<file path="src/rtl/hog_hist_pkg.sv">
`timescale 1ns/1ps
`default_nettype none
// ============================================================================
// Module  : hog_hist_pkg
// Purpose : Shared types and constants for the HOG cell-histogram accumulator.
//           Holds the accumulator state encoding, the default bin/pixel
//           counts and the saturating adder used when HOG_HIST_SAT_EN is set.
// Rev     : 1.0  initial release
// ============================================================================
package hog_hist_pkg;

    typedef enum logic [2:0] {
        ST_CLEAR = 3'd0,
        ST_RD    = 3'd1,
        ST_WR    = 3'd2,
        ST_DONE  = 3'd3,
        ST_WAIT  = 3'd4
    } state_t;

    localparam int C_NBIN_DEFAULT         = 9;
    localparam int C_PIX_PER_CELL_DEFAULT = 64;

    // Adds two unsigned operands and clamps the result to width bits
    // (all-ones on overflow). Operands are expected to be < 2**width.
    function automatic logic [31:0] f_sat_add(input logic [31:0] a,
                                              input logic [31:0] b,
                                              input int unsigned width);
        logic [32:0] sum;
        logic [32:0] max;
        sum = {1'b0, a} + {1'b0, b};
        max = (33'd1 << width) - 33'd1;
        return (sum > max) ? max[31:0] : sum[31:0];
    endfunction

endpackage
`default_nettype wire

</file>
<file path="src/rtl/hog_hist_sat_add.sv">
`timescale 1ns/1ps
`default_nettype none
// ============================================================================
// Module  : hog_hist_sat_add
// Purpose : Combinational bin update adder: accumulator + zero-extended
//           magnitude, formed DATA_W+1 bits wide.
//           HOG_HIST_SAT_EN defined  : result clamps at 2**DATA_W-1.
//           HOG_HIST_SAT_EN undefined: result wraps modulo 2**DATA_W.
// Ports   : i_acc  [DATA_W-1:0]  current bin value (RAM read data)
//           i_mag  [MAG_W-1:0]   sample magnitude
//           o_sum  [DATA_W-1:0]  updated bin value
// Rev     : 1.0  initial release
// ============================================================================
module hog_hist_sat_add
    import hog_hist_pkg::*;
#(
    parameter int DATA_W = 12,
    parameter int MAG_W  = 8
) (
    input  logic [DATA_W-1:0] i_acc,
    input  logic [MAG_W-1:0]  i_mag,
    output logic [DATA_W-1:0] o_sum
);

`ifdef HOG_HIST_SAT_EN
    assign o_sum = DATA_W'(f_sat_add(32'(i_acc), 32'(i_mag), DATA_W));
`else
    logic [DATA_W:0] w_sum;

    assign w_sum = {1'b0, i_acc} + (DATA_W+1)'(i_mag);
    // Carry is dropped: the bin wraps.
    assign o_sum = DATA_W'(w_sum);
`endif

endmodule
`default_nettype wire

</file>
<file path="src/rtl/hog_hist_accum.sv">
`timescale 1ns/1ps
`default_nettype none
// ============================================================================
// Module  : hog_hist_accum
// Purpose : Builds one HOG cell histogram in an external dual-port bin RAM by
//           read-modify-write over port a (1-cycle registered read), flags
//           completion to the block-normalisation stage, waits for its
//           acknowledge, then zeroes the bins for the next cell.
//           Build option HOG_HIST_SAT_EN: saturating bin update (default wraps).
// Ports   : clk, rst_n                 clock, synchronous active-low reset
//           in_valid/in_ready          sample handshake
//           in_bin, in_mag             orientation bin and gradient magnitude
//           ram_addr/we/wdata, rdata   bin RAM port a
//           cell_done                  1-cycle pulse, histogram complete
//           hist_ack                   downstream finished reading bins
//           bin_err                    1-cycle pulse, sample bin >= NBIN
// Rev     : 1.0  initial release
// ============================================================================
module hog_hist_accum
    import hog_hist_pkg::*;
#(
    parameter int DATA_W       = 12,
    parameter int ADDR_W       = 5,
    parameter int MAG_W        = 8,
    parameter int NBIN         = C_NBIN_DEFAULT,
    parameter int PIX_PER_CELL = C_PIX_PER_CELL_DEFAULT
) (
    input  logic              clk,
    input  logic              rst_n,
    input  logic              in_valid,
    output logic              in_ready,
    input  logic [ADDR_W-1:0] in_bin,
    input  logic [MAG_W-1:0]  in_mag,
    output logic [ADDR_W-1:0] ram_addr,
    output logic              ram_we,
    output logic [DATA_W-1:0] ram_wdata,
    input  logic [DATA_W-1:0] ram_rdata,
    output logic              cell_done,
    input  logic              hist_ack,
    output logic              bin_err
);

    localparam int                c_cnt_w     = $clog2(PIX_PER_CELL + 1);
    localparam logic [ADDR_W:0]   c_nbin      = (ADDR_W+1)'(NBIN);
    localparam logic [ADDR_W-1:0] c_last_addr = ADDR_W'(NBIN - 1);
    localparam logic [c_cnt_w-1:0] c_cnt_last = c_cnt_w'(PIX_PER_CELL - 1);

    state_t              r_state;
    logic [ADDR_W-1:0]   r_addr;    // clear pointer in CLEAR, latched bin in WR
    logic [MAG_W-1:0]    r_mag;
    logic                r_bin_ok;  // latched bin is inside the histogram
    logic [c_cnt_w-1:0]  r_cnt;

    logic                w_in_rd;
    logic                w_in_wr;
    logic [DATA_W-1:0]   w_sum;

    hog_hist_sat_add #(
        .DATA_W (DATA_W),
        .MAG_W  (MAG_W)
    ) u_sat_add (
        .i_acc  (ram_rdata),
        .i_mag  (r_mag),
        .o_sum  (w_sum)
    );

    always_ff @(posedge clk) begin
        if (!rst_n) begin
            r_state  <= ST_CLEAR;
            r_addr   <= '0;
            r_mag    <= '0;
            r_bin_ok <= 1'b0;
            r_cnt    <= '0;
        end else begin
            case (r_state)
                ST_CLEAR: begin
                    if (r_addr == c_last_addr) begin
                        r_state <= ST_RD;
                        r_cnt   <= '0;
                    end else begin
                        r_addr <= r_addr + ADDR_W'(1);
                    end
                end
                ST_RD: begin
                    if (in_valid) begin
                        r_addr   <= in_bin;
                        r_mag    <= in_mag;
                        r_bin_ok <= ({1'b0, in_bin} < c_nbin);
                        r_state  <= ST_WR;
                    end
                end
                ST_WR: begin
                    // Out-of-range samples still count toward the cell.
                    r_cnt   <= r_cnt + c_cnt_w'(1);
                    r_state <= (r_cnt == c_cnt_last) ? ST_DONE : ST_RD;
                end
                ST_DONE: begin
                    r_addr  <= '0;
                    r_state <= hist_ack ? ST_CLEAR : ST_WAIT;
                end
                ST_WAIT: begin
                    r_addr <= '0;
                    if (hist_ack) begin
                        r_state <= ST_CLEAR;
                    end
                end
                default: begin
                    r_state <= ST_CLEAR;
                    r_addr  <= '0;
                end
            endcase
        end
    end

    assign w_in_rd = (r_state == ST_RD);
    assign w_in_wr = (r_state == ST_WR);

    // Outputs are decoded from registered state. They are also gated by
    // rst_n so that a write pending when reset arrives never reaches the
    // RAM, and everything reads zero while reset is held.
    // In RD the address comes straight from in_bin so the read data is
    // ready for the update in the following WR cycle.
    assign in_ready  = rst_n & w_in_rd;
    assign ram_addr  = !rst_n ? '0 : (w_in_rd ? in_bin : r_addr);
    assign ram_we    = rst_n & ((r_state == ST_CLEAR) | (w_in_wr & r_bin_ok));
    assign ram_wdata = (rst_n & w_in_wr & r_bin_ok) ? w_sum : '0;
    assign cell_done = rst_n & (r_state == ST_DONE);
    assign bin_err   = rst_n & w_in_wr & ~r_bin_ok;

endmodule
`default_nettype wire

</file>
<file path="config.mk">
export PLATFORM = asap7
export DESIGN_NAME = hog_hist_accum
export DESIGN_NICKNAME = d
export VERILOG_FILES = /design/src/rtl/hog_hist_pkg.sv /design/src/rtl/hog_hist_sat_add.sv /design/src/rtl/hog_hist_accum.sv
export SDC_FILE = /design/constraint.sdc
export NUM_CORES = 1
export LEC_CHECK = 0
export BUFFER_PORTS_ARGS = -buffer_cell BUFx2_ASAP7_75t_R
export CORE_AREA = 1.5 1.5 11.7 11.9
export CORNER = BC
export DETAILED_ROUTE_END_ITERATION = 10
export DIE_AREA = 0 0 13.2 13.4
export GPL_TIMING_DRIVEN = 0
export SLEW_MARGIN = 20
export SYNTH_ARGS = -nofsm -noshare
export SYNTH_HDL_FRONTEND = slang
export SYNTH_SLANG_ARGS = --single-unit
</file>
<file path="constraint.sdc">
# times in ps, capacitances in fF
create_clock -name clk -period 240 [get_ports clk]
set_input_delay 36 -clock clk [delete_from_list [all_inputs] [get_ports clk]]
set_output_delay 36 -clock clk [all_outputs]
set_load 2 [all_outputs]
</file>
==> results of run 1 <==
state kept, by name, indices dropped and copies added, names as in the netlist:
signal    cells
r_addr        5
r_state       3
r_bin_ok      1
r_cnt         7
r_mag         8
worst paths after layout:
kind | from | to | cells after the start
min reg2reg | r_addr[2] | r_addr[2] | 2
min | hist_ack | r_state[2] | 3
max reg2reg | r_state[1] | r_bin_ok | 8
max | r_mag[0] | ram_wdata[8] | 10
critical path: stages (launching register included):
cell,delay (ps)
DFFHQNx1,44
INVx1,9
AND2x2,17
FAx1,26
INVx1,9
OA211x2,30
OA31x2,21
OR3x1,24
NAND2x1,13
AND3x2,21
BUFx3,13
power breakdown:
part	switching, mW	total, mW	internal [mW]
Sequential	0.00370	0.157	0.153
Combinational	0.0256	0.0581	0.0324
Clock	0.0484	0.0755	0.0272
Total	0.0777	0.290	0.213
through the flow:
step / hold WS (ps) / area [sq um] / utilization / power, mW / std cells
4_1_cts: 12.2 / 37.4 / 0.359 / 0.291 / 389
6_report: 12.3 / 38.3 / 0.368 / 0.290 / 397
3_5_place_dp: 52.0 / 35.1 / 0.337 / 0.218 / 369
2_1_floorplan: 42.1 / 29.3 / - / 0.197 / 244
5_1_grt: 12.8 / 38.3 / 0.368 / 0.299 / 397
3_3_place_gp: 51.9 / 35.1 / 0.337 / 0.218 / 369
per-layer routing:
| metal | share of wire | up-vias | GRT usage |
|---|---|---|---|
| M7 | 0 | - | 0 |
| M3 | 0.47 | 88 | 0.0920 |
| M5 | 0.039 | 0 | 0.0157 |
| M6 | 0 | 0 | 0 |
| M1 | - | 995 | - |
| M4 | 0.062 | 20 | 0.00971 |
| M2 | 0.42 | 1252 | 0.104 |
area by class of cell:
cell class,count,area [sq um]
tap,76,2.22
inverter,33,1.52
sequential,24,7.04
timing repair buffer,74,6.12
buffer,8,0.919
multi-input combinational,178,20.1
fill,516,65.9
clock buffer,4,0.335
layout by cell type, fill, tap and decap left out, drive strengths merged, types with 10 or more instances in the layout:
cell type   n
XNOR2      11
AO21       19
INV        33
NOR2       10
AND2       32
DFFHQN     24
AND3       11
BUF        86
NAND2      19
OA211      20
kinds of logic after synthesis:
logic type	count (synthesis)	synth area share
fa+ha+maj	3	0.0159
xor+xnor	15	0.0842
flops	24	0.239
simple gates	89	0.287
buf+inv	42	0.0822
compound gates	71	0.291
repair_timing:
action                     4_1_cts  5_1_grt
setup endpoints to repair       16       13
gates cloned                     1        0
pin swaps                       17        8
setup buffers                   16        9
resized for setup               23        4
==> flow_summary.toml, run 1 <==
[outcome]
status = "finished with violations"
failed_checks = "negative setup slack"

[sta]
hold_viol_final = 0
worst_slack_ps = -60.5
setup_viol = 10
finalClockSkew_ps = 3.13
period_needed_ps = 301
max_freq_mhz = 3330
period_share = 1.25
tightest_slew_ps = 50.9
rsz0062_at_grt = "yes"
setup_tns_ps = -374
slew_viol_final = 0
relSlewSlack = 0.841

[floorplan]
die-width_microns = 13.2
core.rowCount = 38
initial_utilization = 0.281
die_h_microns = 13.4
design.die.area_sq_um = 177
ioPinCount = 50
core_area_sq_um = 104

[clocking]
clk_pin_slew_ps = 31
hold_buffers = 0
tritoncts = "built"
root_buffer = "BUFx2"
cts_max_path_buffers = 2
cts_sinks = 24
numCtsBuffers = 3
clock_latency_ps = 37
htreeDepth = 1

[power]
leakage_nw = 29.0
cellPowerDensity_mw_per_mm2 = 7580
ir_worst_vdd_mv = 2.06

[finish]
fin_nets = 352
area_growth_pct = 30.9
n_antenna_cell = 0
drive_above_1_share = 0.555

[routing]
antenna_left = 0
drtPass1Iterations = 4
routed_wl_microns = 662
vias_per_cell = 5.93
dr_wl_m4_microns = 41
post-route-drc-count = 0
wl_m3_microns = 313
wl_m2_microns = 281
wl_per_cell_microns = 1.67
via_count = 2355
drt-initial-drc-count = 23

[run]
maxCapViolCount = 0

[grt]
globalRouteOverflowTotal = 0
grt_max_degree = 20
grt.total_usage = 0.0457
grt_pass1_wl_microns = 1080
grt_pass1_vias = 2316

[hold_path]
worst_hold_path_type = "in -> reg"

[synthesis]
synth_top_area_frac = 0.239
synth_area_leaders = "DFFHQNx1 24%, AND2x2 8.7%, OA211x2 8.0%, AO21x1 5.4%, NAND2x1 4.8%"
ys_seq_area_frac = 0.239
synth_nets = 274
ys_seq_elements = 24
netlist_area_sq_um = 29.3
synth_top_area_cell = "DFFHQNx1"
synth_ff_type = "DFFHQNx1"
synthCells = 244
yosys-top-cells-count = "29 x AND2x2, 29 x INVx1, 24 x DFFHQNx1, 20 x OA211x2, 18 x AO21x1"
synthArstFlopShare = 0
avgSynthCellArea_sq_um = 0.120
yosysWarnings = 1
yosys.cell_types.count = 44

[worst_setup_path]
crit_arrival_ps = 265
regToRegSetupSlack_ps = 37
critical_path_class = "reg -> out"
worstSetupStartpointType = "register"
cp.required_ps = 204
critPathCaptureType = "output pin"
cp_max_fo = 3

[place]
io_buffer_count = 49
dp_slack_ps = -29.4
hpwlAfterDp_microns = 514
routabilityCongestion = 0.530
Note: power is estimated with default switching activity, not from simulation.
==> inputs of run 2 (changes only) <==
Clock period 240 ps to 321 ps, I/O delays scaled along.
==> run 2 against run 1 <==
Net effect:
- the run now ends clean
- combinational power down 28%
- clock power down 39%
- first-iteration DRC count up 65%
- clock skew about the same
- die area unchanged
- sequential power down 25%
- cell count down 5.8%
- setup slack better by 69 ps
- critical path type unchanged
- largest cell class unchanged
- largest power group unchanged
==> flow_summary.toml, run 2 (synthesis gave the netlist of run 1 again) <==
[outcome]
status = "complete, no violations"

[clocking]
cts_max_path_buffers = 2
cts_sinks = 24
tritoncts = "built"
clk_pin_slew_ps = 29
hold_buffers = 0
root_buffer = "BUFx2"
htreeDepth = 1
numCtsBuffers = 3
clock_latency_ps = 36

[finish]
drive_above_1_share = 0.503
max_flop_register = "r_mag"
fillers = 518
area_growth_pct = 21.2
multi_input_area_sq_um = 19.9
mostFrequentLayoutCell = "BUFx2"
largest_reg_flops = 8
reg_top3 = "r_mag (8), r_cnt (7), r_addr (5)"
n_antenna_cell = 0
fin_nets = 330
postLayoutCoreUtil = 0.340
ff_latch_area_sq_um = 7.00
final_cell_mix = "56 x BUFx2, 29 x INVx1, 29 x AND2x2, 24 x DFFHQNx1, 20 x OA211x2"

[worst_setup_path]
cp.required_ps = 273
worstSetupStartpointType = "register"
cp_max_fo = 3
critPathCaptureType = "output pin"
critical_path_class = "reg -> out"
crit_arrival_ps = 264

[routing]
vias_per_cell = 6.13
via_count = 2291
antenna_left = 0
drtPass1Iterations = 2
drt-initial-drc-count = 38
routed_wl_microns = 643
wl_per_cell_microns = 1.72
post-route-drc-count = 0

[power]
ir_worst_vdd_mv = 1.48
cellPowerDensity_mw_per_mm2 = 5780
leakage_nw = 24.7

[sta]
setup_viol = 0
setup_tns_ps = 0
period_needed_ps = 312
finalClockSkew_ps = 3.15
period_share = 0.973
hold_viol_final = 0
relSlewSlack = 0.840
max_freq_mhz = 3200
rsz0062_at_grt = "yes"
tightest_slew_ps = 51.1
slew_viol_final = 0

[grt]
grt.total_usage = 0.0435
grt_busiest_layer = "M2"
grt_max_degree = 13
grt_use_m3 = 0.0809
use_m4 = 0.0106
m2_usage = 0.105
grt_pass1_vias = 2183
grt_pass1_wl_microns = 1030
globalRouteOverflowTotal = 0

[place]
hpwlAfterDp_microns = 517
routabilityCongestion = 0.544
io_buffer_count = 49

[hold_path]
worst_hold_path_type = "in -> reg"

[run]
maxCapViolCount = 0

[floorplan]
ioPinCount = 50
die_h_microns = 13.4
initial_utilization = 0.281
design.die.area_sq_um = 177
core.rowCount = 38
core_area_sq_um = 104
die-width_microns = 13.2
-- run 2: power by group --
part | internal, mW | switching (mW)
Clock | 0.0129 | 0.0332
Combinational | 0.0229 | 0.0187
Sequential | 0.114 | 0.00300
-- run 2: worst max-delay path, cell delays in order (launching register included) --
cell and delay, ps:
DFFHQNx1 44, INVx1 10, AND2x2 17, FAx1 26, INVx1 9, OA211x2 30
OA31x2 21, OR3x1 23, NAND2x1 14, AND3x2 21, BUFx3 14
-- run 2: path summary, 6_finish.rpt --
path	from	to	slack (ps)	depth (start not counted)
setup / recovery	r_mag[0]	ram_wdata[8]	9	10
setup reg to reg	r_addr[3]	r_addr[1]	124	6
hold reg to reg	r_addr[2]	r_addr[2]	53	2
hold / removal	hist_ack	r_state[2]	26	3
-- run 2: layer usage --
| metal | vias up | routed length [microns] |
|---|---|---|
| M7 | - | 0 |
| M1 | 950 | - |
| M5 | 0 | 25 |
| M2 | 1212 | 285 |
| M6 | 0 | 0 |
| M3 | 109 | 281 |
| M4 | 20 | 51 |
-- run 2: through the flow --
step	cells	cell area (sq um)	total power [mW]	hold WS, ps	setup slack, ps
floorplan	244	29.3	0.147	48.9	62.0
global placement	369	35.1	0.163	51.7	33.9
detailed placement	369	35.1	0.164	52.3	32.2
CTS	373	35.4	0.207	25.8	3.20
global route	374	35.5	0.212	25.4	-2.03
finish	374	35.5	0.205	26.4	8.66
-- run 2: layout make-up --
class                   count  share of cell area
flip-flops and latches     24               0.197
inverters                  33              0.0428
clock buffers               3             0.00617
plain buffers               9              0.0251
repair buffers             51               0.106
well taps                  76              0.0625
multi-input cells         178               0.560
-- run 2: repair_timing --
item,4_1_cts,5_1_grt
resized for setup,0,1
setup buffers,1,1
endpoints found under the setup margin,1,2
hold endpoints to repair,0,0
pin swaps,0,6
==> inputs of run 3 (changes only) <==
Settings changed: CORE_AREA 1.5 1.5 11.7 11.9 to 1.5 1.5 11.2 12.4, DIE_AREA 0 0 13.2 13.4 to 0 0 12.7 13.9.
==> run 3 against run 2 <==
Net effect:
- non-clock buffer count unchanged
- largest cell class unchanged
- sequential power barely moved
- fmax shrank 0.55%
- register-to-register slack improved by 2 ps
- total power is 2.3% higher
- first-iteration DRC count grew 95%
- setup slack lost 1.7 ps
- global-route usage fell by 0.066 points
- core utilization is 0.92 points higher
==> flow_summary.toml, run 3 (synthesis gave the netlist of run 1 again) <==
[grt]
grt.total_usage = 0.0428
grt_use_m3 = 0.0785
grt_busiest_layer = "M2"
globalRouteOverflowTotal = 0
use_m4 = 0.0109
m2_usage = 0.104
grt_pass1_vias = 2169
grt_pass1_wl_microns = 1020
grt_max_degree = 15

[place]
place_area_sq_um = 35.1
post-place-cells = 371
routabilityCongestion = 0.526
io_buffer_count = 49
hpwlAfterDp_microns = 517
dp_slack_ps = 32.0

[finish]
n_antenna_cell = 0
postLayoutCoreUtil = 0.350
ff_latch_area_sq_um = 7.00
fin_nets = 330
mostFrequentLayoutCell = "BUFx2"
multi_input_area_sq_um = 19.9
final_cell_mix = "56 x BUFx2, 29 x INVx1, 29 x AND2x2, 24 x DFFHQNx1, 20 x OA211x2"
max_flop_register = "r_mag"
postLayoutCellArea_sq_um = 35.6
area_growth_pct = 21.6
largest_reg_flops = 8
fin_cells = 377
reg_top3 = "r_mag (8), r_cnt (7), r_addr (5)"
fillers = 530
drive_above_1_share = 0.505

[routing]
drt-initial-drc-count = 74
dr_wl_m4_microns = 51
wl_m3_microns = 287
post-route-drc-count = 0
wl_per_cell_microns = 1.69
wl_m2_microns = 275
drtPass1Iterations = 2
vias_per_cell = 6.05
routed_wl_microns = 638
via_count = 2280
antenna_left = 0

[run]
maxCapViolCount = 0

[sta]
finalClockSkew_ps = 4.03
max_freq_mhz = 3180
period_needed_ps = 314
tightest_slew_ps = 49.8
setup_viol = 0
rsz0062_at_grt = "yes"
period_share = 0.978
worst_slack_ps = 6.94
slew_viol_final = 0
hold_viol_final = 0
relSlewSlack = 0.844

[worst_setup_path]
worstSetupStartpointType = "register"
critPathLaunch = "r_mag[0]"
worstRegToRegCells = 6
critical_path_class = "reg -> out"
cp_max_fo = 3
regToRegStartpoint = "r_addr[3]"
r2r-end = "r_addr[2]"
cp.required_ps = 273
crit_arrival_ps = 266
regToRegSetupSlack_ps = 126
critPathCaptureType = "output pin"

[floorplan]
die-width_microns = 12.7
core.rowCount = 39
die_h_microns = 13.9
core_area_sq_um = 102
initial_utilization = 0.287
ioPinCount = 50
design.die.area_sq_um = 177

[power]
cellPowerDensity_mw_per_mm2 = 5900
power_mw = 0.210
ir_worst_vdd_mv = 1.44
leakage_nw = 24.8

[clocking]
clk_pin_slew_ps = 32
numCtsBuffers = 3
root_buffer = "BUFx2"
hold_buffers = 0
htreeDepth = 1
cts_sinks = 24
clock_latency_ps = 38
tritoncts = "built"
cts_max_path_buffers = 2

[outcome]
status = "complete, no violations"

[hold_path]
worst_hold_path_type = "in -> reg"
hold_depth = 3
holdCritStartpoint = "hist_ack"
holdPathEnd = "r_state[2]"
-- run 3: cell count changes in the layout (fill, tap and decap cells not counted), sizes merged --
cell,before,now
INV,33,34
-- run 3: worst max path at each step --
stage	endpoint
final	ram_wdata[8]
after global routing	ram_wdata[8]
after CTS	ram_wdata[8]
after detailed placement	ram_wdata[8]
after global placement	ram_wdata[8]
after floorplan	ram_wdata[8]
-- run 3: layout make-up --
class,count,area share
Multi-Input combinational cell,178,0.558
Sequential cell,24,0.197
Timing Repair Buffer,51,0.106
Tap cell,78,0.0639
Inverter,33,0.0426
Buffer,9,0.0250
Clock buffer,3,0.00615
Clock inverter,1,0.00205
-- run 3: routing by layer --
layer | vias up | share of wire
M5 | 0 | 0.034
M4 | 17 | 0.080
M1 | 950 | -
M7 | - | 0
M6 | 0 | 0
M2 | 1219 | 0.43
M3 | 94 | 0.45
-- run 3: what timing repair did --
item / CTS / global route
gates resized for setup: 0 / 1
pin swaps: 0 / 6
endpoints found under the setup margin: 2 / 3
setup buffers: 1 / 1
-- run 3: per-stage QoR --
stage / TNS, ps / hold slack (ps)
global route: -2.53 / 23.9
global placement: 0 / 53.5
floorplan: 0 / 48.9
detailed placement: 0 / 53.1
finish: 0 / 24.5
CTS: 0 / 24.4
-- run 3: critical path, cell delays in order (launching register included) --
cell      delay, ps
DFFHQNx1         44
INVx1             9
AND2x2           17
FAx1             25
INVx1             9
OA211x2          30
OA31x2           20
OR3x1            23
NAND2x1          14
AND3x2           21
BUFx3            13
-- run 3: report_power, final --
group          switching, mW  internal [mW]
Sequential           0.00293          0.114
Clock                 0.0364         0.0147
Combinational         0.0185         0.0229
Total                 0.0578          0.152
